$ cat config.mk
export PLATFORM = asap7
export DESIGN_NAME = mc_control_unit
export DESIGN_NICKNAME = d
export VERILOG_FILES = /design/src/rtl/cpu_types_pkg.sv /design/src/rtl/mc_ctrl_decode.sv /design/src/rtl/mc_control_unit.sv
export SDC_FILE = /design/constraint.sdc
export NUM_CORES = 1
export LEC_CHECK = 0
export BUFFER_PORTS_ARGS = -buffer_cell BUFx3_ASAP7_75t_R
export CAP_MARGIN = 20
export CORE_MARGIN = 2
export CORE_UTILIZATION = 56
export CORNER = BC
export DETAILED_ROUTE_END_ITERATION = 8
export GPL_TIMING_DRIVEN = 0
export PLACE_DENSITY = 0.87
export SLEW_MARGIN = 0
export SYNTH_ARGS = -nofsm -noshare
export SYNTH_HDL_FRONTEND = slang
export SYNTH_SLANG_ARGS = --single-unit
export TNS_END_PERCENT = 20
$ cat constraint.sdc
# times in ps, capacitances in fF
create_clock -name CLK -period 660 [get_ports CLK]
set_clock_uncertainty 5 [all_clocks]
set_input_delay 33 -clock CLK [delete_from_list [all_inputs] [get_ports CLK]]
set_output_delay 33 -clock CLK [all_outputs]
set_load 2 [all_outputs]
$ cat src/rtl/cpu_types_pkg.sv
// Shared CPU encodings: opcodes, functs, ALU operations and the
// multi-cycle controller's state and control-bundle types.
package cpu_types_pkg;
   localparam int REG_W   = 5;
   localparam int SHAM_W  = 5;
   localparam int JADDR_W = 26;

   typedef logic [REG_W-1:0] regbits_t;

   typedef enum logic [5:0] {
      OP_RTYPE = 6'h00, OP_J    = 6'h02, OP_JAL   = 6'h03, OP_BEQ  = 6'h04,
      OP_BNE   = 6'h05, OP_ADDIU = 6'h09, OP_SLTI = 6'h0A, OP_SLTIU = 6'h0B,
      OP_ANDI  = 6'h0C, OP_ORI  = 6'h0D, OP_XORI  = 6'h0E, OP_LUI  = 6'h0F,
      OP_LW    = 6'h23, OP_SW   = 6'h2B, OP_HALT  = 6'h3F
   } opcode_t;

   typedef enum logic [5:0] {
      FN_SLL = 6'h00, FN_SRL = 6'h02, FN_JR  = 6'h08, FN_ADD  = 6'h20,
      FN_ADDU = 6'h21, FN_SUB = 6'h22, FN_SUBU = 6'h23, FN_AND = 6'h24,
      FN_OR  = 6'h25, FN_XOR = 6'h26, FN_NOR = 6'h27, FN_SLT  = 6'h2A,
      FN_SLTU = 6'h2B
   } funct_t;

   typedef enum logic [3:0] {
      ALU_SLL, ALU_SRL, ALU_ADD, ALU_SUB, ALU_AND,
      ALU_OR, ALU_XOR, ALU_NOR, ALU_SLT, ALU_SLTU
   } aluop_t;

   typedef enum logic [2:0] {FETCH, DECODE, EXEC, MEM, WB, HALTED} mc_state_t;

   localparam logic [1:0] PCSEL_PC4    = 2'd0;
   localparam logic [1:0] PCSEL_BRANCH = 2'd1;
   localparam logic [1:0] PCSEL_JUMP   = 2'd2;
   localparam logic [1:0] PCSEL_RS     = 2'd3;

   localparam logic [1:0] ALUSRC_RT    = 2'd0;
   localparam logic [1:0] ALUSRC_IMM   = 2'd1;
   localparam logic [1:0] ALUSRC_SHAMT = 2'd2;

   localparam logic [1:0] EXT_ZERO = 2'd0;
   localparam logic [1:0] EXT_SIGN = 2'd1;
   localparam logic [1:0] EXT_LUI  = 2'd2;

   localparam logic [1:0] WBSEL_ALU   = 2'd0;
   localparam logic [1:0] WBSEL_DLOAD = 2'd1;
   localparam logic [1:0] WBSEL_PC4   = 2'd2;

   localparam logic [1:0] DST_RD  = 2'd0;
   localparam logic [1:0] DST_RT  = 2'd1;
   localparam logic [1:0] DST_R31 = 2'd2;

   typedef struct packed {
      aluop_t     alu_op;
      logic [1:0] alu_src;
      logic [1:0] extnd_op;
      logic       legal;
   } ctrl_t;
endpackage

$ cat src/rtl/mc_ctrl_decode.sv
// Combinational opcode/funct decode into the ALU control bundle used in EXEC, MEM and WB.
module mc_ctrl_decode
   import cpu_types_pkg::*;
(
   input  logic [5:0] op_i,
   input  logic [5:0] funct_i,
   output ctrl_t      ctrl_o
);
   always_comb begin
      ctrl_o = '{alu_op: ALU_ADD, alu_src: ALUSRC_RT, extnd_op: EXT_ZERO, legal: 1'b1};
      case (op_i)
         OP_RTYPE: begin
            case (funct_i)
               FN_SLL:          begin ctrl_o.alu_op = ALU_SLL; ctrl_o.alu_src = ALUSRC_SHAMT; end
               FN_SRL:          begin ctrl_o.alu_op = ALU_SRL; ctrl_o.alu_src = ALUSRC_SHAMT; end
               FN_ADD, FN_ADDU: ctrl_o.alu_op = ALU_ADD;
               FN_SUB, FN_SUBU: ctrl_o.alu_op = ALU_SUB;
               FN_AND:          ctrl_o.alu_op = ALU_AND;
               FN_OR:           ctrl_o.alu_op = ALU_OR;
               FN_XOR:          ctrl_o.alu_op = ALU_XOR;
               FN_NOR:          ctrl_o.alu_op = ALU_NOR;
               FN_SLT:          ctrl_o.alu_op = ALU_SLT;
               FN_SLTU:         ctrl_o.alu_op = ALU_SLTU;
               FN_JR:           ;
               default:         ctrl_o.legal = 1'b0;
            endcase
         end
         OP_J, OP_JAL, OP_HALT: ;
         OP_BEQ, OP_BNE: ctrl_o.alu_op = ALU_SUB;
         OP_ADDIU, OP_LW, OP_SW: begin
            ctrl_o.alu_src  = ALUSRC_IMM;
            ctrl_o.extnd_op = EXT_SIGN;
         end
         OP_SLTI:  begin ctrl_o.alu_op = ALU_SLT;  ctrl_o.alu_src = ALUSRC_IMM; ctrl_o.extnd_op = EXT_SIGN; end
         OP_SLTIU: begin ctrl_o.alu_op = ALU_SLTU; ctrl_o.alu_src = ALUSRC_IMM; ctrl_o.extnd_op = EXT_SIGN; end
         OP_ANDI:  begin ctrl_o.alu_op = ALU_AND;  ctrl_o.alu_src = ALUSRC_IMM; end
         OP_ORI:   begin ctrl_o.alu_op = ALU_OR;   ctrl_o.alu_src = ALUSRC_IMM; end
         OP_XORI:  begin ctrl_o.alu_op = ALU_XOR;  ctrl_o.alu_src = ALUSRC_IMM; end
         // LUI: upper-placed immediate OR'd with $0
         OP_LUI:   begin ctrl_o.alu_op = ALU_OR;   ctrl_o.alu_src = ALUSRC_IMM; ctrl_o.extnd_op = EXT_LUI; end
         default:  ctrl_o.legal = 1'b0;
      endcase
   end
endmodule

$ cat src/rtl/mc_control_unit.sv
// Multi-cycle control unit: instruction register, sequencing FSM, memory-wait timeout
// and retired-instruction counter.
//   state  | meaning
//   FETCH  | request icache, load IR and PC+4 on ihit
//   DECODE | resolve J/JAL/JR/HALT, otherwise go to EXEC
//   EXEC   | ALU operation; branches resolve here
//   MEM    | hold dren/dwen until dhit
//   WB     | register file write
//   HALTED | terminal until reset; halt=1, enables off
module mc_control_unit
   import cpu_types_pkg::*;
#(
   parameter int WORD_W      = 32,
   parameter int MEM_TIMEOUT = 0,
   parameter int CNT_W       = 32
) (
   input  logic               CLK,
   input  logic               nRST,
   input  logic [WORD_W-1:0]  instruction,
   input  logic               ihit,
   input  logic               dhit,
   input  logic               zero,
   output logic               iren,
   output logic               dren,
   output logic               dwen,
   output logic               irWen,
   output logic               pcWen,
   output logic [1:0]         pcSel,
   output aluop_t             aluOp,
   output logic [1:0]         aluSrc,
   output logic [1:0]         extndOp,
   output logic [1:0]         memToRegSel,
   output logic [1:0]         instrType,
   output regbits_t           rs,
   output regbits_t           rt,
   output regbits_t           rd,
   output logic [WORD_W-1:0]  imm,
   output logic [SHAM_W-1:0]  shamt,
   output logic [JADDR_W-1:0] jump,
   output logic               wen,
   output logic               halt,
   output logic               err,
   output logic [CNT_W-1:0]   retired
);
   localparam int WAIT_W = (MEM_TIMEOUT < 2) ? 1 : $clog2(MEM_TIMEOUT + 1);

   mc_state_t         state_q, state_d;
   logic [WORD_W-1:0] ir_q;
   logic [CNT_W-1:0]  retired_q;
   logic [WAIT_W-1:0] waitcnt_q, waitcnt_d, wait_inc;
   logic              err_q, err_d, retire, wait_tc;
   logic [5:0]        op, funct;
   ctrl_t             ctrl;

   assign op    = ir_q[31:26];
   assign funct = ir_q[5:0];
   assign rs    = ir_q[25:21];
   assign rt    = ir_q[20:16];
   assign rd    = ir_q[15:11];
   assign shamt = ir_q[10:6];
   assign jump  = ir_q[25:0];
   assign imm   = {{(WORD_W-16){1'b0}}, ir_q[15:0]};

   assign halt    = (state_q == HALTED);
   assign err     = err_q;
   assign retired = retired_q;

   assign wait_inc = waitcnt_q + WAIT_W'(1);
   assign wait_tc  = (MEM_TIMEOUT != 0) && (wait_inc == WAIT_W'(MEM_TIMEOUT));

   mc_ctrl_decode u_decode (.op_i(op), .funct_i(funct), .ctrl_o(ctrl));

   always_comb begin
      state_d     = state_q;
      waitcnt_d   = '0;
      err_d       = err_q;
      retire      = 1'b0;
      iren        = 1'b0;
      dren        = 1'b0;
      dwen        = 1'b0;
      irWen       = 1'b0;
      pcWen       = 1'b0;
      wen         = 1'b0;
      pcSel       = PCSEL_PC4;
      aluOp       = ALU_ADD;
      aluSrc      = ALUSRC_RT;
      extndOp     = EXT_ZERO;
      memToRegSel = WBSEL_ALU;
      instrType   = DST_RD;
      // ALU controls stay stable from EXEC through write-back
      if (state_q == EXEC || state_q == MEM || state_q == WB) begin
         aluOp   = ctrl.alu_op;
         aluSrc  = ctrl.alu_src;
         extndOp = ctrl.extnd_op;
      end
      case (state_q)
         FETCH: begin
            iren = 1'b1;
            if (ihit) begin
               irWen   = 1'b1;
               pcWen   = 1'b1;
               state_d = DECODE;
            end else if (wait_tc) begin
               state_d = HALTED;
               err_d   = 1'b1;
            end else begin
               waitcnt_d = wait_inc;
            end
         end
         DECODE: begin
            state_d = EXEC;
            case (op)
               OP_HALT: begin
                  state_d = HALTED;
                  retire  = 1'b1;
               end
               OP_J: begin
                  pcWen   = 1'b1;
                  pcSel   = PCSEL_JUMP;
                  state_d = FETCH;
                  retire  = 1'b1;
               end
               OP_JAL: begin
                  pcWen       = 1'b1;
                  pcSel       = PCSEL_JUMP;
                  wen         = 1'b1;
                  instrType   = DST_R31;
                  memToRegSel = WBSEL_PC4;
                  state_d     = FETCH;
                  retire      = 1'b1;
               end
               OP_RTYPE: begin
                  if (funct == FN_JR) begin
                     pcWen   = 1'b1;
                     pcSel   = PCSEL_RS;
                     state_d = FETCH;
                     retire  = 1'b1;
                  end
               end
               default: ;
            endcase
         end
         EXEC: begin
            if (op == OP_BEQ || op == OP_BNE) begin
               pcWen   = ~(zero ^ (op == OP_BEQ));
               pcSel   = PCSEL_BRANCH;
               state_d = FETCH;
               retire  = 1'b1;
            end else if (op == OP_LW || op == OP_SW) begin
               state_d = MEM;
            end else begin
               state_d = WB;
            end
         end
         MEM: begin
            dren = (op == OP_LW);
            dwen = (op == OP_SW);
            if (dhit) begin
               state_d = (op == OP_LW) ? WB : FETCH;
               retire  = (op == OP_SW);
            end else if (wait_tc) begin
               state_d = HALTED;
               err_d   = 1'b1;
            end else begin
               waitcnt_d = wait_inc;
            end
         end
         WB: begin
            wen         = ctrl.legal;
            memToRegSel = (op == OP_LW) ? WBSEL_DLOAD : WBSEL_ALU;
            instrType   = (op == OP_RTYPE) ? DST_RD : DST_RT;
            state_d     = FETCH;
            retire      = 1'b1;
         end
         HALTED: ;
         default: state_d = FETCH;
      endcase
   end

   always_ff @(posedge CLK or negedge nRST) begin
      if (!nRST) begin
         state_q   <= FETCH;
         ir_q      <= '0;
         retired_q <= '0;
         waitcnt_q <= '0;
         err_q     <= 1'b0;
      end else begin
         state_q   <= state_d;
         waitcnt_q <= waitcnt_d;
         err_q     <= err_d;
         if (irWen)  ir_q      <= instruction;
         if (retire) retired_q <= retired_q + CNT_W'(1);
      end
   end
endmodule
$ cat asap7_excerpts/config.mk
# Excerpt of asap7/config.mk
# A value set with ?= is a default, which the design's own settings replace.
export DONT_USE_CELLS          = *x1p*_ASAP7* *xp*_ASAP7*
export DONT_USE_CELLS          += SDF* ICG*
export PLACE_DENSITY ?= 0.60
export MIN_ROUTING_LAYER       ?= M2
export MIN_CLK_ROUTING_LAYER   ?= M4
export MAX_ROUTING_LAYER       ?= M7
$ cat asap7_excerpts/tech.lef
# Excerpt of asap7/lef/asap7_tech_1x_201209.lef
LAYER M2
  TYPE ROUTING ;
  DIRECTION HORIZONTAL ;
  WIDTH 0.018 ;
  PITCH 0.045 0.036 ;
END M2
LAYER M3
  TYPE ROUTING ;
  DIRECTION VERTICAL ;
  PITCH 0.036 ;
  WIDTH 0.018 ;
END M3
LAYER M4
  TYPE ROUTING ;
  DIRECTION HORIZONTAL ;
  PITCH 0.048 ;
  WIDTH 0.024 ;
END M4
LAYER M5
  TYPE ROUTING ;
  DIRECTION VERTICAL ;
  PITCH 0.048 ;
  WIDTH 0.024 ;
END M5
LAYER M6
  TYPE ROUTING ;
  DIRECTION HORIZONTAL ;
  PITCH 0.064 ;
  WIDTH 0.032 ;
END M6
LAYER M7
  TYPE ROUTING ;
  DIRECTION VERTICAL ;
  PITCH 0.064 ;
  WIDTH 0.032 ;
  TYPE ROUTING ;
  DIRECTION VERTICAL ;
END M7
# Excerpt of asap7/lef/asap7sc7p5t_28_R_1x_220121a.lef
SITE asap7sc7p5t
  CLASS CORE ;
  SIZE 0.054 BY 0.270 ;
END asap7sc7p5t
$ cat asap7_excerpts/setRC.tcl
# Excerpt of asap7/setRC.tcl
# Resistance in kohm and capacitance in fF, per um of wire. Final timing uses extracted values instead.
set_layer_rc -layer M2 -resistance 4.62311E-02 -capacitance 1.84542E-01
set_layer_rc -layer M3 -resistance 3.63251E-02 -capacitance 1.53955E-01
set_layer_rc -layer M4 -resistance 2.03083E-02 -capacitance 1.89434E-01
set_layer_rc -layer M5 -resistance 1.93005E-02 -capacitance 1.71593E-01
set_layer_rc -layer M6 -resistance 1.18619E-02 -capacitance 1.76146E-01
set_layer_rc -layer M7 -resistance 1.25311E-02 -capacitance 1.47030E-01
set_wire_rc -signal -resistance 3.23151E-02 -capacitance 1.73323E-01
set_wire_rc -clock -resistance 5.13971E-02 -capacitance 1.44549E-01
$ cat asap7_excerpts/cells.lib
/* Excerpt of the cell library that the flow read, with its values unchanged. Cells: for some kinds
   of gate, the type with the most total area after synthesis (run 1). It also covers part of the
   worst setup path after layout (run 1). Delay tables are given for some arcs of that path, cut to
   the rows and columns near its slews and loads. The other tables are samples, cut to their first
   index points. Units and nominal conditions, the same in each file, are given once. Everything
   else is left out. */
/* asap7/lib/NLDM/asap7sc7p5t_AO_RVT_FF_nldm_211120.lib.gz */
library (asap7sc7p5t_AO_RVT_FF_nldm_211120) {
  delay_model : table_lookup;
  capacitive_load_unit (1,ff);
  leakage_power_unit : "1pW";
  time_unit : "1ps";
  voltage_unit : "1V";
  input_threshold_pct_fall : 50;
  input_threshold_pct_rise : 50;
  nom_temperature : 0;
  nom_voltage : 0.77;
  output_threshold_pct_fall : 50;
  output_threshold_pct_rise : 50;
  slew_lower_threshold_pct_fall : 10;
  slew_lower_threshold_pct_rise : 10;
  slew_upper_threshold_pct_fall : 90;
  slew_upper_threshold_pct_rise : 90;
  operating_conditions (PVT_0P77V_0C) {
    process : 1;
    temperature : 0;
    voltage : 0.77;
  }
  cell (AO21x1_ASAP7_75t_R) {
    area : 0.08748;
    leakage_power () {
      value : 82.0151;
    }
    pin (Y) {
      direction : output;
      function : "(A1 * A2) + (B)";
      max_capacitance : 46.08;
    }
    pin (A1) {
      direction : input;
      capacitance : 0.620008;
    }
    pin (A2) {
      direction : input;
      capacitance : 0.634173;
    }
    pin (B) {
      direction : input;
      capacitance : 0.634463;
    }
  }
}
/* asap7/lib/NLDM/asap7sc7p5t_INVBUF_RVT_FF_nldm_220122.lib.gz */
library (asap7sc7p5t_INVBUF_RVT_FF_nldm_211120) {
  lu_table_template (delay_template_7x7_x1) {
    variable_1 : input_net_transition;
    variable_2 : total_output_net_capacitance;
  }
  power_lut_template (power_template_7x7_x1) {
    variable_1 : input_transition_time;
    variable_2 : total_output_net_capacitance;
  }
  cell (BUFx2_ASAP7_75t_R) {
    area : 0.0729;
    leakage_power () {
      value : 86.9786;
    }
    pin (Y) {
      direction : output;
      function : "A";
      max_capacitance : 92.16;
      internal_power () {
        related_pin : "A";
        rise_power (power_template_7x7_x1) {
          index_1 ("5, 10");
          index_2 ("1.44, 2.88");
          values ( \
            "0.225307, 0.235589", \
            "0.218563, 0.227516" \
          );
        }
      }
    }
    pin (A) {
      direction : input;
      capacitance : 0.577042;
    }
  }
  cell (BUFx3_ASAP7_75t_R) {
    area : 0.08748;
    pin (Y) {
      direction : output;
      function : "A";
      max_capacitance : 92.16;
      timing () {
        related_pin : "A";
        timing_sense : positive_unate;
        timing_type : combinational;
        cell_rise (delay_template_7x7_x1) {
          index_1 ("5, 10");
          index_2 ("1.44, 2.88");
          values ( \
            "11.5991, 13.2707", \
            "13.1278, 14.7776" \
          );
        }
      }
    }
    pin (A) {
      direction : input;
      capacitance : 0.693513;
    }
  }
  cell (INVx1_ASAP7_75t_R) {
    area : 0.04374;
    pin (Y) {
      direction : output;
      function : "!A";
      max_capacitance : 46.08;
      timing () {
        related_pin : "A";
        timing_sense : negative_unate;
        timing_type : combinational;
        cell_rise (delay_template_7x7_x1) {
          index_1 ("5, 10, 20, 40, 80");
          index_2 ("0.72, 1.44, 2.88, 5.76");
          values ( \
            "5.14806, 7.10554, 10.9386, 18.4988", \
            "6.61307, 8.77241, 12.5882, 20.1878", \
            "8.68634, 11.5546, 16.0743, 23.6779", \
            "11.5826, 15.3862, 21.4407, 30.6086", \
            "15.5679, 20.7902, 28.861, 41.2033" \
          );
        }
      }
    }
    pin (A) {
      direction : input;
      capacitance : 0.683716;
    }
  }
}
/* asap7/lib/NLDM/asap7sc7p5t_SIMPLE_RVT_FF_nldm_211120.lib.gz */
library (asap7sc7p5t_SIMPLE_RVT_FF_nldm_250407) {
  lu_table_template (delay_template_7x7) {
    variable_1 : input_net_transition;
    variable_2 : total_output_net_capacitance;
  }
  cell (AND3x1_ASAP7_75t_R) {
    area : 0.08748;
    pin (Y) {
      direction : output;
      function : "(A * B * C)";
      max_capacitance : 46.08;
      timing () {
        related_pin : "C";
        timing_sense : positive_unate;
        timing_type : combinational;
        cell_rise (delay_template_7x7) {
          index_1 ("20, 40, 80");
          index_2 ("2.88, 5.76, 11.52");
          values ( \
            "26.0782, 34.0846, 49.3432", \
            "27.9541, 36.0842, 51.4143", \
            "30.7353, 38.9204, 54.353" \
          );
        }
      }
    }
    pin (A) {
      direction : input;
      capacitance : 0.653322;
    }
    pin (B) {
      direction : input;
      capacitance : 0.612447;
    }
    pin (C) {
      direction : input;
      capacitance : 0.645417;
    }
  }
  cell (NOR2x1_ASAP7_75t_R) {
    area : 0.08748;
    cell_leakage_power : 45.8729;
    leakage_power () {
      value : 45.8729;
    }
    pin (Y) {
      direction : output;
      function : "(!A * !B)";
      max_capacitance : 46.08;
      timing () {
        related_pin : "B";
        timing_sense : negative_unate;
        timing_type : combinational;
        cell_fall (delay_template_7x7) {
          index_1 ("10, 20, 40");
          index_2 ("1.44, 2.88, 5.76");
          values ( \
            "9.07232, 12.5792, 19.3799", \
            "11.4265, 15.6103, 22.5113", \
            "14.5169, 20.0074, 28.5541" \
          );
        }
      }
    }
    pin (A) {
      direction : input;
      capacitance : 1.08944;
    }
    pin (B) {
      direction : input;
      capacitance : 1.10419;
    }
  }
  cell (OR3x1_ASAP7_75t_R) {
    area : 0.08748;
    pin (Y) {
      direction : output;
      function : "(A) + (B) + (C)";
      max_capacitance : 46.08;
      timing () {
        related_pin : "C";
        timing_sense : positive_unate;
        timing_type : combinational;
        cell_fall (delay_template_7x7) {
          index_1 ("20, 40");
          index_2 ("0.72, 1.44");
          values ( \
            "22.3352, 24.8895", \
            "24.8863, 27.5249" \
          );
        }
      }
    }
    pin (A) {
      direction : input;
      capacitance : 0.653695;
    }
    pin (B) {
      direction : input;
      capacitance : 0.613187;
    }
    pin (C) {
      direction : input;
      capacitance : 0.646268;
    }
  }
  cell (OR4x1_ASAP7_75t_R) {
    area : 0.10206;
    pin (Y) {
      direction : output;
      function : "(A) + (B) + (C) + (D)";
      max_capacitance : 46.08;
      timing () {
        related_pin : "D";
        timing_sense : positive_unate;
        timing_type : combinational;
        cell_fall (delay_template_7x7) {
          index_1 ("20, 40, 80");
          index_2 ("1.44, 2.88, 5.76");
          values ( \
            "30.6621, 35.3639, 43.2724", \
            "33.0999, 37.8695, 45.8455", \
            "36.5843, 41.473, 49.6212" \
          );
        }
      }
    }
    pin (A) {
      direction : input;
      capacitance : 0.65693;
    }
    pin (B) {
      direction : input;
      capacitance : 0.613645;
    }
    pin (C) {
      direction : input;
      capacitance : 0.612334;
    }
    pin (D) {
      direction : input;
      capacitance : 0.630443;
    }
  }
  cell (XNOR2x2_ASAP7_75t_R) {
    area : 0.16038;
    cell_leakage_power : 154.365;
    leakage_power () {
      value : 154.365;
    }
    pin (Y) {
      direction : output;
      function : "(A * B) + (!A * !B)";
      max_capacitance : 92.16;
    }
    pin (A) {
      direction : input;
      capacitance : 1.08224;
    }
    pin (B) {
      direction : input;
      capacitance : 1.01434;
    }
  }
}
/* asap7/lib/NLDM/asap7sc7p5t_SEQ_RVT_FF_nldm_220123.lib */
library (asap7sc7p5t_SEQ_RVT_FF_nldm_220123) {
  lu_table_template (delay_template_7x7) {
    variable_1 : input_net_transition;
    variable_2 : total_output_net_capacitance;
  }
  power_lut_template (passive_power_template_7x1) {
    variable_1 : input_transition_time;
  }
  cell (DFFASRHQNx1_ASAP7_75t_R) {
    area : 0.37908;
    leakage_power () {
      value : 190.671;
    }
    pin (QN) {
      direction : output;
      function : "IQN";
      max_capacitance : 46.08;
      timing () {
        related_pin : "CLK";
        timing_sense : non_unate;
        timing_type : rising_edge;
        cell_fall (delay_template_7x7) {
          index_1 ("20, 40, 80");
          index_2 ("1.44, 2.88, 5.76, 11.52");
          values ( \
            "44.7739, 51.0991, 60.73, 76.2625", \
            "48.9207, 55.2367, 64.8754, 80.4174", \
            "54.4289, 60.7485, 70.3828, 85.9414" \
          );
        }
      }
    }
    pin (CLK) {
      direction : input;
      capacitance : 0.503152;
      internal_power () {
        when : "(!D * !RESETN * !SETN * !QN)";
        rise_power (passive_power_template_7x1) {
          index_1 ("5, 10");
          values ( \
            "0.3345, 0.32966" \
          );
        }
      }
    }
    pin (D) {
      direction : input;
      capacitance : 0.623429;
    }
    pin (RESETN) {
      direction : input;
      capacitance : 0.802909;
    }
    pin (SETN) {
      direction : input;
      capacitance : 1.16446;
    }
    ff (IQN,IQNN) {
      clear : "!SETN";
      clocked_on : "CLK";
      next_state : "!D";
      preset : "!RESETN";
    }
  }
}
After elaboration in Yosys (flattened, before gate mapping)
Index checks and enable logic that the tools add are counted.
{ "word_totals": {"regBits": 67, "inputBits": 37, "word_cells": 100} }
{ "classes": {"n_addsub": 1, "n_eq_ne": 33, "muxes": 42, "n_bitwise": 3, "n_reduce_logical": 18} }
{ "ops": {"columns": ["cell", "count"], "rows": [
  ["6-bit == test (second input constant)", 13],
  ["6-bit by 4-bit == test with 1-bit output (second input constant)", 8],
  ["4-bit one-hot mux with 9 select lines", 1],
  ["32-bit by 1-bit adder with 32-bit output (second input constant)", 1],
  ["4-bit one-hot mux with 7 select lines", 1],
  ["2-bit one-hot mux with 2 select lines", 6],
  ["6-bit by 2-bit == test with 1-bit output (second input constant)", 3],
  ["3-bit two-way mux", 5],
  ["3-bit one-hot mux with 5 select lines", 1],
  ["1-bit two-way mux", 14],
  ["14-bit OR reduction", 1],
  ["13-bit OR reduction", 1],
  ["6-bit by 3-bit == test with 1-bit output (second input constant)", 2],
  ["6-bit zero test", 2],
  ["2-bit two-way mux", 6],
  ["2-bit OR reduction", 5],
  ["3-bit one-hot mux with 3 select lines", 1],
  ["9-bit OR reduction", 1],
  ["1-bit one-hot mux with 2 select lines", 4],
  ["3-bit by 2-bit == test with 1-bit output (second input constant)", 2],
  ["3-bit == test (second input constant)", 2],
  ["5-bit OR reduction", 1],
  ["1-bit logical OR", 4],
  ["4-bit two-way mux", 1],
  ["other kinds (9)", 11]
]} }

Longest topological paths before layout
Gate-level depths: netlist (run 1).
{ "logic_depth": {"word_depth": 5, "depth_mapped": 8} }

By module
A second synthesis (run 1) with hierarchy kept.
{ "unflattened": {"cells_unflattened": 488, "area_unflattened_um2": 61.761} }
{ "modules_own_cells": {"columns": ["mod", "n_inst", "cells_each", "area_per_inst_um2"], "rows": [
  ["mc_control_unit", 1, 438, 56.804],
  ["mc_ctrl_decode", 1, 50, 4.957]
]} }

Worst setup path before layout (run 1)
No wires, ideal clock.
{ "synth_timing": {"kind": "register to register", "start": "register retired_q[5] (netlist: retired[5])", "end": "register retired_q[25] (netlist: retired[25])", "setup_ps": 15.3, "arrival_time_ps": 242.6, "required_ps": 639.7, "path_slack_ps": 397.1, "stages_incl_launch_ff": 7, "period_less_slack_ps": 262.9, "cell_sequence": "DFFASRHQNx1 > OR4x1 > OR4x1 > OR2x6 > OR5x1 > OR5x1 > XNOR2x1"} }
{ "synth_via": {"elab_chain_cells": 1} }
{ "synth_lines": {"columns": ["element", "line_no", "rtl"], "rows": [
  ["start: declaration", "mc_control_unit.sv:49", "logic [CNT_W-1:0] retired_q;"],
  ["start signal: assignment", "mc_control_unit.sv:192", "if (retire) retired_q <= retired_q + CNT_W'(1);"],
  ["32-bit by 1-bit adder with 32-bit output", "mc_control_unit.sv:192", null]
]} }
No other way between the ends.
A chain may end at the register's enable or synchronous reset.

Worst setup path in the final report (run 1)
{ "layout_timing": {"start": "register state_q[2]", "end": "output extndOp[1]"} }
{ "layout_via": {"elab_chain_cells": 4, "elab_cells_between_ends": 6, "classes_between": "eq/ne: 3; mux: 1; reduce/logical: 2"} }
{ "layout_lines": {"columns": ["element", "line_no", "rtl"], "rows": [
  ["start: declaration", "mc_control_unit.sv:47", "mc_state_t state_q, state_d;"],
  ["start signal: assignment", "mc_control_unit.sv:188", "state_q <= state_d;"],
  ["3-bit by 2-bit == test with 1-bit output", "mc_control_unit.sv:91", "if (state_q == EXEC || state_q == MEM || state_q == WB) begin"],
  ["1-bit logical OR", "mc_control_unit.sv:91", null],
  ["1-bit logical OR (*)", "mc_control_unit.sv:91", null],
  ["2-bit two-way mux (*)", "mc_control_unit.sv:91", null],
  ["end: declaration", "mc_control_unit.sv:31", "output logic [1:0] extndOp,"]
]} }
Every way passes the cells marked *; elsewhere a longest branch is shown, timed or not.

Cells and area after synthesis (run 1), for the excerpt's cell types
{ "synth_cell_usage": {"columns": ["lib_cell", "count", "total_area_um2"], "rows": [
  ["DFFASRHQNx1", 67, 25.398],
  ["BUFx2", 100, 7.290],
  ["XNOR2x2", 27, 4.330],
  ["NOR2x1", 41, 3.587],
  ["AO21x1", 38, 3.324],
  ["INVx1", 74, 3.237],
  ["OR3x1", 21, 1.837],
  ["OR4x1", 16, 1.633],
  ["AND3x1", 14, 1.225],
  ["BUFx3", 3, 0.262],
  ["types not in the excerpt (21)", 84, 9.317],
  ["all cells", 485, 61.440]
]} }

Cell delays on the worst setup path of the routed design (run 1)
Loads are pin plus wire capacitance. Wire resistance can move a delay away from a plain table lookup.
{ "layout_launch": {"kind": "register to output", "launch_clk_at_ps": 45.2} }
{ "layout_arcs": {"columns": ["lib_cell", "pins", "edges", "input_wire_delay_ps", "input_slew_ps", "load_cap_fF", "cell_delay_ps", "out_arrival_ps"], "rows": [
  ["DFFASRHQNx1", "CLK to QN", "rise to fall", 0.0, 23.1, 5.31, 59.3, 104.5],
  ["INVx1", "A to Y", "fall to rise", 0.8, 40.6, 3.75, 24.2, 129.5],
  ["AND3x1", "C to Y", "rise to rise", 0.3, 31.9, 4.30, 31.0, 160.8],
  ["NOR2x1", "B to Y", "rise to fall", 0.5, 31.2, 3.36, 19.3, 180.5],
  ["OR4x1", "D to Y", "fall to fall", 0.2, 24.3, 2.97, 35.9, 216.7],
  ["OR3x1", "C to Y", "fall to fall", 0.5, 22.0, 0.71, 22.6, 239.7],
  ["INVx1", "A to Y", "fall to rise", 0.0, 8.6, 0.70, 6.1, 245.9],
  ["BUFx3", "A to Y", "rise to rise", 0.0, 7.0, 2.43, 13.2, 259.1]
]} }
{ "layout_path_end": {"arrival_time_ps": 259.5, "required_ps": 622.0, "path_slack_ps": 362.5} }

==> impl_metrics.env, run 1 <==
export IMPL_grt_pass1_wl_um=2470
export IMPL_clockPowerShare_pct=8.9
export IMPL_synth_cell_types=31
export IMPL_clock_path_buffers=2
export IMPL_cp_required_ps=622
export IMPL_fmax_mhz=3360
export IMPL_cp_slowest_cell="DFFASRHQNx1"
export IMPL_firstDrtPassIters=4
export IMPL_nets=808
export IMPL_wl_per_cell_um=1.88
export IMPL_crit_path_end_kind="primary output"
export IMPL_vias_per_cell=6.13
export IMPL_yosys_area_share_simple_pct=22.0
export IMPL_drive_gt1_share_pct=47.0
export IMPL_numCtsBuffers=9
export IMPL_critPathMaxFanout=6
export IMPL_dp_cells=794
export IMPL_syn_avg_cell_area_um2=0.127
export IMPL_worstHoldPathType="in -> async"
export IMPL_globalplace_congestion=0.552
export IMPL_pwr_share_seq_pct=26.9
export IMPL_violations="hold timing"
export IMPL_holdWs_ps=-2.40
export IMPL_track_usage_pct=8.92
export IMPL_port_buffer_count=151
export IMPL_num_io_pins=169
export IMPL_synth_cells=485
export IMPL_status="finished, violations left"
export IMPL_vias=5221
export IMPL_syn_to_final_growth_pct=38.3
export IMPL_p_per_area_mw_per_mm2=12800
export IMPL_worstSetupStartpointType="register"
export IMPL_start_util_pct=57.5
export IMPL_cts_htree_levels=3
export IMPL_synth_compound_area_share_pct=10.7
export IMPL_grt_max_degree=68
export IMPL_swShare_pct=40.4
export IMPL_yosys_warnings=1
export IMPL_tns_ps=0
export IMPL_cts_sinks=67
export IMPL_peakVddDrop_v=0.00612
export IMPL_finalCritPeriodShare_pct=45.1
export IMPL_netlist_area_um2=61.4
export IMPL_maxCapViolations=0
export IMPL_maxSlewHeadroom_pct=31.2
export IMPL_clkLatencyLatePin_ps=46
export IMPL_cts_tree="done"
export IMPL_period_needed_ps=298
export IMPL_diodes=0
export IMPL_grt_use_m4_pct=4.37
export IMPL_fp_dieW_um=14.5
export IMPL_worst_pin_slew_ps=220
export IMPL_grtUsagem3_pct=18.5
export IMPL_cpPeakStageDelay_ps=59
export IMPL_overflow=0
export IMPL_power_uw=1090
export IMPL_p_int_uw=651
export IMPL_die_area_um2=209
export IMPL_core_rowCount=38
export IMPL_rsz0062_at_grt="no"
export IMPL_final_max_slew_viol_count=0
export IMPL_route_detailed_drc=0
export IMPL_busiest_layer="M3"
export IMPL_die_height_um=14.5
export IMPL_grtUsagem2_pct=17.3
export IMPL_synth_xor_area_share_pct=8.19
export IMPL_synth_adder_area_share_pct=0
export IMPL_cts_repair_resized=0
export IMPL_drt_wl_total_um=1600
export IMPL_cts_root_buffer="BUFx2"
export IMPL_final_hold_viol_count=1
export IMPL_critPathMostFrequentCell="INVx1"
export IMPL_critPathArrivalTime_ps=260
export IMPL_fin_cells=852
export IMPL_setup_viol=0
export IMPL_drtAntennaViolNets=0
export IMPL_worst_setup_path_type="reg -> out"
export IMPL_grt_pass1_vias=4833
export IMPL_p_switching_uw=441
export IMPL_synth_comb_area_leader="simple AND/OR/NAND/NOR gates"
export IMPL_ys_ff_latch=67
export IMPL_dp_hpwl_um=1260
export IMPL_p_comb_share_pct=64.2
export IMPL_cellLeakagePower_uw=0.0482
export IMPL_drt_iter0_drc=143
export IMPL_core_area_um2=107
export IMPL_path_clk_slew_ps=23
export IMPL_synthFlopType="DFFASRHQNx1"
export IMPL_async_reset_ff_share_pct=100
export IMPL_ys_seq_area_share_pct=41.3
export IMPL_crit_chain="INVx1 > AND3x1 > NOR2x1 > OR4x1 > OR3x1 > INVx1 > BUFx3"
final cells by class:
class                   instances  area [µm²]
plain buffers                 103        7.55
clock buffers                  15        1.40
clock inverters                 1      0.0729
fillers                       521        21.9
inverters                      74        3.24
multi-input cells             239        25.2
flip-flops and latches         67        25.4
well taps                      76        2.22
tie cells                      84        3.67
repair buffers                193        16.3
sequential cells by signal, indices dropped and copies added (netlist names):
signal / flops
retired: 32
ir_q: 32
state_q: 3
through the flow:
step / hold WS, ps / setup slack [ps] / utilization, % / cell area [µm²]
after floorplan: 11.1 / 397 / - / 65.0
after global placement: 37.2 / 383 / 75.2 / 80.5
after detailed placement: 37.3 / 381 / 75.2 / 80.5
after CTS: 1.73 / 364 / 78.8 / 84.3
after global routing: -0.368 / 352 / 79.5 / 85.0
final: -2.40 / 362 / 79.5 / 85.0
power by group through the flow:
| stage | Sequential [µW] | Combinational [µW] | Clock [µW] |
|---|---|---|---|
| 2_1_floorplan | 291 | 486 | 0 |
| 3_3_place_gp | 297 | 685 | 0 |
| 3_5_place_dp | 298 | 694 | 0 |
| 4_1_cts | 293 | 701 | 98.1 |
| 5_1_grt | 297 | 731 | 104 |
| 6_report | 294 | 701 | 97.6 |
repair_timing:
item / CTS / global route
hold endpoints to repair: 32 / 12
setup buffers: 0 / 0
hold buffers: 32 / 10
critical path: cells and delay by family (launching register included):
| family | cells | cell delay (ps) |
|---|---|---|
| flip-flops | 1 | 59 |
| AND/OR/NAND/NOR | 4 | 109 |
| buffers and inverters | 3 | 44 |
cells in the mapped netlist (4+ instances only):
| library cell | n | area [µm²] |
|---|---|---|
| BUFx2 | 100 | 7.29 |
| INVx1 | 74 | 3.24 |
| DFFASRHQNx1 | 67 | 25.4 |
| NOR2x1 | 41 | 3.59 |
| AO21x1 | 38 | 3.32 |
| XNOR2x2 | 27 | 4.33 |
| OR3x1 | 21 | 1.84 |
| OR4x1 | 16 | 1.63 |
| OR5x1 | 16 | 1.87 |
| AND3x1 | 14 | 1.22 |
| AND2x2 | 10 | 0.875 |
| NAND2x1 | 10 | 0.875 |
| OA21x2 | 9 | 0.919 |
| AND4x1 | 6 | 0.612 |
| OAI21x1 | 5 | 0.583 |
| OR2x2 | 4 | 0.350 |
| XNOR2x1 | 4 | 0.700 |
kinds of logic after synthesis:
group,after synthesis
XOR/XNOR,31
AO/OA/AOI/OAI,65
flip-flops,67
buffers and inverters,177
AND/OR/NAND/NOR,143
other,2
final timing paths:
kind | from | to | slack [ps] | cells past startpoint
max | state_q[2] | extndOp[1] | 362 | 7
max reg2reg | retired[5] | retired[25] | 373 | 6
max in group asynchronous | nRST | retired[10] | 586 | 2
min | nRST | state_q[2] | -2 | 2
min reg2reg | retired[31] | retired[31] | 37 | 2
min in group CLK | instruction[29] | ir_q[29] | 4 | 3
routing by layer:
layer | up-vias | routed length [µm]
M1 | 1982 | -
M2 | 2674 | 484
M3 | 451 | 799
M4 | 114 | 218
M5 | 0 | 100
M6 | 0 | 0
M7 | - | 0
cells in the final DEF (no fill, tap or decap):
| cell | count |
|---|---|
| INVx1 | 74 |
| AOI22x1 | 1 |
| XNOR2x1 | 4 |
| BUFx2 | 154 |
| BUFx3 | 154 |
| AO32x1 | 2 |
| TIELOx1 | 17 |
| OR3x1 | 21 |
| AND5x1 | 3 |
| AO22x1 | 3 |
| AND2x2 | 10 |
| OA22x2 | 1 |
| OR2x6 | 1 |
| OR4x1 | 16 |
| TIEHIx1 | 67 |
| NOR2x1 | 41 |
| BUFx8 | 3 |
| DFFASRHQNx1 | 67 |
| AO221x1 | 3 |
| INVx3 | 1 |
| OAI22x1 | 1 |
| OR2x2 | 4 |
| OA21x2 | 9 |
| OAI21x1 | 5 |
| OR5x1 | 16 |
| NAND2x1 | 10 |
| AND4x1 | 6 |
| AOI21x1 | 1 |
| NOR3x1 | 1 |
| OA33x2 | 1 |
| AO21x1 | 38 |
| AND3x1 | 14 |
| XNOR2x2 | 27 |
Note: power is estimated with default switching activity, not from simulation.
==> run 2, diff against run 1 <==
CORE_UTILIZATION = 52   (was 56)
PLACE_DENSITY = 0.82   (was 0.87)
clock period = 300 ps   (was 660 ps; I/O delays follow)
==> run 2 against run 1 <==
  * The run now ends clean
  * Total power increased by 140%
  * Hold slack better by 5.7 ps
  * Core utilization shrank 0.26 points
  * Clock power rose to 3.2 times the previous value
  * Critical path depth fell by 1
  * Critical endpoint is now retired[25]
==> impl_metrics.env, run 2 (synthesized netlist as in run 1, its figures left out) <==
export IMPL_status="finished, final reports clean"
export IMPL_p_per_area_mw_per_mm2=29100
export IMPL_syn_to_final_growth_pct=46.6
export IMPL_fp_dieW_um=14.9
export IMPL_cp_slowest_cell="DFFASRHQNx1"
export IMPL_final_hold_viol_count=0
export IMPL_firstDrtPassIters=4
export IMPL_cts_root_buffer="BUFx4"
export IMPL_path_clk_slew_ps=17
export IMPL_overflow=0
export IMPL_drt_iter0_drc=103
export IMPL_worst_setup_path_type="reg -> reg"
export IMPL_grt_pass1_vias=5168
export IMPL_cts_repair_resized=0
export IMPL_hold_buffers=97
export IMPL_track_usage_pct=9.01
export IMPL_die_height_um=14.9
export IMPL_maxSlewHeadroom_pct=42.2
export IMPL_worstSetupStartpointType="register"
export IMPL_port_buffer_count=151
export IMPL_drt_wl_total_um=1680
export IMPL_maxCapViolations=0
export IMPL_globalplace_congestion=0.551
export IMPL_crit_path_end_kind="register"
export IMPL_numCtsBuffers=9
export IMPL_critPathArrivalTime_ps=311
export IMPL_worst_pin_slew_ps=185
export IMPL_cts_sinks=67
export IMPL_start_util_pct=54.0
export IMPL_cpPeakStageDelay_ps=57
export IMPL_diodes=0
export IMPL_drive_gt1_share_pct=50.7
export IMPL_vias_per_cell=5.98
export IMPL_vias=5458
export IMPL_core_rowCount=39
export IMPL_critPathMaxFanout=7
export IMPL_die_area_um2=221
export IMPL_peakVddDrop_v=0.0153
export IMPL_drtAntennaViolNets=0
export IMPL_tns_ps=0
export IMPL_crit_family="simple AND/OR/NAND/NOR gates"
export IMPL_setup_viol=0
export IMPL_worstHoldPathType="in -> reg"
export IMPL_clkLatencyLatePin_ps=46
export IMPL_dp_hpwl_um=1260
export IMPL_final_common_cell="BUFx2"
export IMPL_rsz0062_at_grt="no"
export IMPL_cp_required_ps=327
export IMPL_cellLeakagePower_uw=0.0516
export IMPL_cts_tree="done"
export IMPL_num_io_pins=169
export IMPL_cts_setup_buffers=0
export IMPL_fmax_mhz=3520
export IMPL_final_max_slew_viol_count=0
export IMPL_clock_path_buffers=2
export IMPL_final_cell_mix="BUFx2 (200), BUFx3 (154), INVx1 (74)"
export IMPL_cts_htree_levels=3
export IMPL_crit_chain="OR4x1 > OR4x1 > OR2x6 > OR5x1 > OR5x1 > XNOR2x1"
export IMPL_cp_buffers_inverters=0
export IMPL_route_detailed_drc=0
export IMPL_wl_per_cell_um=1.84
export IMPL_nets=866
export IMPL_grt_max_degree=68
export IMPL_power_uw=2620
export IMPL_grt_pass1_wl_um=2640
export IMPL_core_area_um2=114
export IMPL_period_needed_ps=284
export IMPL_finalCritPeriodShare_pct=94.7
## run 2: cell count changes in the layout (fill, tap and decap cells not counted), sizes merged
| cell | delta |
|---|---|
| BUF | +58 |
## run 2: power breakdown
group	total, µW	switching, µW	internal [µW]
Clock	315	123	192
Sequential	650	121	528
Combinational	1650	765	888
## run 2: per-stage QoR
stage                     instances  setup slack, ps  hold slack [ps]  instance area (µm²)  utilization [%]
after floorplan                 567             37.1            -6.90                 65.0                -
final                           912             15.9             3.34                 90.1             79.2
after global routing            912             10.4            0.621                 90.1             79.2
after CTS                       909             18.6            0.269                 89.9             79.0
after detailed placement        796             23.1             24.1                 80.5             70.8
after global placement          796             22.4             24.0                 80.5             70.8
## run 2: worst min-delay path, cell delays in order
cell and delay, ps:
BUFx2 11, BUFx3 13, BUFx2 13, OA22x2 16
## run 2: layout make-up
type / instances / area (µm²)
multi-input combinational: 239 / 25.2
tie: 84 / 3.67
timing repair buffer: 251 / 20.5
clock inverter: 1 / 0.0875
clock buffer: 15 / 2.20
buffer: 103 / 7.55
sequential: 67 / 25.4
fill: 546 / 23.6
inverter: 74 / 3.24
tap: 78 / 2.27
## run 2: worst paths after layout
path / start / to / slack (ps) / depth (start not counted)
max: retired[5] / retired[25] / 16 / 6
min: ihit / state_q[0] / 3 / 4
max reg2reg: retired[5] / retired[25] / 16 / 6
min reg2reg: retired[31] / retired[31] / 37 / 2
max in group asynchronous: nRST / ir_q[29] / 228 / 4
min in group asynchronous: nRST / state_q[1] / 11 / 4
## run 2: layer usage
layer / track usage, % / wire, µm / vias up
M2: 17.3 / 532 / 2819
M1: - / - / 2098
M7: 0.179 / 4 / -
M5: 2.96 / 85 / 2
M6: 0 / 0 / 2
M3: 18.9 / 843 / 422
M4: 4.56 / 210 / 115
==> run 3, diff against run 2 <==
SYNTH_HIERARCHICAL = 1   (was default)
SYNTH_MINIMUM_KEEP_SIZE = 0   (was default)
==> run 3 against run 2 <==
  * Core utilization decreased by 0.14 points
  * Via count increased by 0.37%
  * Die area rose by 0.39%
  * Sequential cell count unchanged
  * Fmax down 1.7%
  * Total power fell by 16%
  * Combinational power fell by 14%
  * Largest power group unchanged
==> impl_metrics.env, run 3 <==
export IMPL_final_common_cell="BUFx2"
export IMPL_yosys_warnings=33
export IMPL_netlist_area_um2=61.8
export IMPL_core_rowCount=39
export IMPL_worstSetupStartpointType="register"
export IMPL_fmax_mhz=3460
export IMPL_start_util_pct=54.3
export IMPL_firstDrtPassIters=4
export IMPL_swShare_pct=39.6
export IMPL_peakVddDrop_v=0.0121
export IMPL_globalplace_congestion=0.546
export IMPL_track_usage_pct=8.80
export IMPL_synth_cell_types=37
export IMPL_numCtsBuffers=9
export IMPL_period_needed_ps=289
export IMPL_maxCapViolations=0
export IMPL_synth_top_area_share_pct=41.1
export IMPL_worst_pin_slew_ps=162
export IMPL_crit_family="simple AND/OR/NAND/NOR gates"
export IMPL_status="finished, final reports clean"
export IMPL_cts_tree="done"
export IMPL_drtAntennaViolNets=0
export IMPL_cts_root_buffer="BUFx4"
export IMPL_cp_required_ps=328
export IMPL_final_max_slew_viol_count=0
export IMPL_synthFlopType="DFFASRHQNx1"
export IMPL_crit_chain="AND4x2 > AND5x1 > AO32x1 > AOI211x1 > BUFx3 > OR5x1 > XNOR2x2"
export IMPL_p_int_uw=1330
export IMPL_hold_start="instruction[0]"
export IMPL_die_area_um2=222
export IMPL_vias=5478
export IMPL_wl_per_cell_um=1.81
export IMPL_grt_max_degree=68
export IMPL_cellLeakagePower_uw=0.0494
export IMPL_r2r_start="ir_q[31]"
export IMPL_clkLatencyLatePin_ps=46
export IMPL_setup_worst_path_start="ir_q[31]"
export IMPL_clock_path_buffers=2
export IMPL_syn_avg_cell_area_um2=0.127
export IMPL_synth_common_cells="BUFx2 (90), INVx1 (79), DFFASRHQNx1 (67)"
export IMPL_grt_pass1_wl_um=2600
export IMPL_dp_hpwl_um=1260
export IMPL_critPathArrivalTime_ps=317
export IMPL_syn_to_final_growth_pct=45.6
export IMPL_vias_per_cell=5.98
export IMPL_synth_area_leaders="DFFASRHQNx1 (41%), BUFx2 (11%), AO21x1 (5.7%), INVx1 (5.6%), NOR2x1 (5.5%)"
export IMPL_nets=870
export IMPL_p_comb_share_pct=64.9
export IMPL_cts_htree_levels=3
export IMPL_final_hold_viol_count=0
export IMPL_crit_path_end_kind="register"
export IMPL_diodes=0
export IMPL_async_reset_ff_share_pct=100
export IMPL_num_io_pins=169
export IMPL_overflow=0
export IMPL_finalCritPeriodShare_pct=96.4
export IMPL_drt_iter0_drc=152
export IMPL_power_uw=2200
export IMPL_worst_setup_path_type="reg -> reg"
export IMPL_clockPowerShare_pct=11.3
export IMPL_p_per_area_mw_per_mm2=24400
export IMPL_synth_top_cell_by_area="DFFASRHQNx1"
export IMPL_cts_sinks=67
export IMPL_fp_dieW_um=14.9
export IMPL_pwr_share_seq_pct=23.9
export IMPL_synth_cells=488
export IMPL_finalInstanceArea_um2=89.9
export IMPL_core_area_um2=114
export IMPL_dpl_cell_area_um2=80.8
export IMPL_hold_buffers=96
export IMPL_worstHoldPathType="in -> reg"
export IMPL_die_height_um=14.9
export IMPL_tns_ps=0
export IMPL_cts_repair_resized=0
export IMPL_cts_setup_buffers=0
export IMPL_ys_seq_area_share_pct=41.1
export IMPL_maxSlewHeadroom_pct=49.5
export IMPL_p_switching_uw=869
export IMPL_cp_slowest_cell="DFFASRHQNx1"
export IMPL_cp_buffers_inverters=1
export IMPL_ys_ff_latch=67
export IMPL_synth_most_common_cell="BUFx2"
export IMPL_dp_cells=799
export IMPL_fin_cells=916
export IMPL_path_clk_slew_ps=16
export IMPL_setup_viol=0
export IMPL_port_buffer_count=151
export IMPL_final_cell_mix="BUFx2 (194), BUFx3 (155), INVx1 (79)"
export IMPL_route_detailed_drc=0
export IMPL_critPathMaxFanout=10
export IMPL_drive_gt1_share_pct=51.7
export IMPL_rsz0062_at_grt="no"
export IMPL_grt_pass1_vias=5163
export IMPL_cpPeakStageDelay_ps=58
export IMPL_drt_wl_total_um=1660
run 3: power groups by stage:
| stage | registers, µW | logic (µW) | clock network, µW |
|---|---|---|---|
| finish | 524 | 1420 | 248 |
| global route | 531 | 1490 | 259 |
| CTS | 523 | 1420 | 248 |
| detailed placement | 530 | 1310 | 0 |
| global placement | 527 | 1290 | 0 |
| floorplan | 516 | 913 | 0 |
run 3: tightest hold or removal path: cells and delay by family:
kind | cells | cell delay [ps]
AOI/OAI and AO/OA | 1 | 15
buffers and inverters | 3 | 34
run 3: layout make-up:
cell class | instances | area [µm²]
multi-input combinational | 242 | 25.5
sequential | 67 | 25.4
fill | 552 | 23.8
timing repair buffer | 252 | 20.6
buffer | 96 | 7.20
tie | 84 | 3.67
inverter | 81 | 3.57
tap | 78 | 2.27
clock buffer | 15 | 1.66
clock inverter | 1 | 0.0729
run 3: per-layer routing:
metal,GRT usage (%),wire (µm)
M3,19.0,850
M7,0,0
M2,15.9,516
M6,0,0
M5,3.96,104
M4,4.03,184
run 3: kinds of logic (layout without fill, tap and decap cells):
group	Yosys count	count (layout)	synth area share (%)
AOI/OAI and AO/OA	69	69	11.5
xor gates and xnor gates	29	29	7.72
buffers and inverters	177	445	17.4
DFF	67	67	41.1
other	2	84	0.142
and+or+nand+nor	144	144	22.0
run 3: through the flow:
step	setup WS (ps)	hold WS (ps)	utilization (%)
final	10.9	1.77	79.1
after global routing	3.21	0.142	79.1
after CTS	13.1	0.0216	78.8
after global placement	18.7	24.0	71.1
after floorplan	36.8	-6.90	-
after detailed placement	17.0	24.2	71.1
run 3: final timing paths:
kind | to | slack (ps) | cells past startpoint
min in group asynchronous | retired[8] | 9 | 3
max reg2reg | retired[31] | 11 | 7
max | retired[31] | 11 | 7
min reg2reg | retired[22] | 40 | 2
min | ir_q[0] | 2 | 4
max in group asynchronous | ir_q[4] | 242 | 3
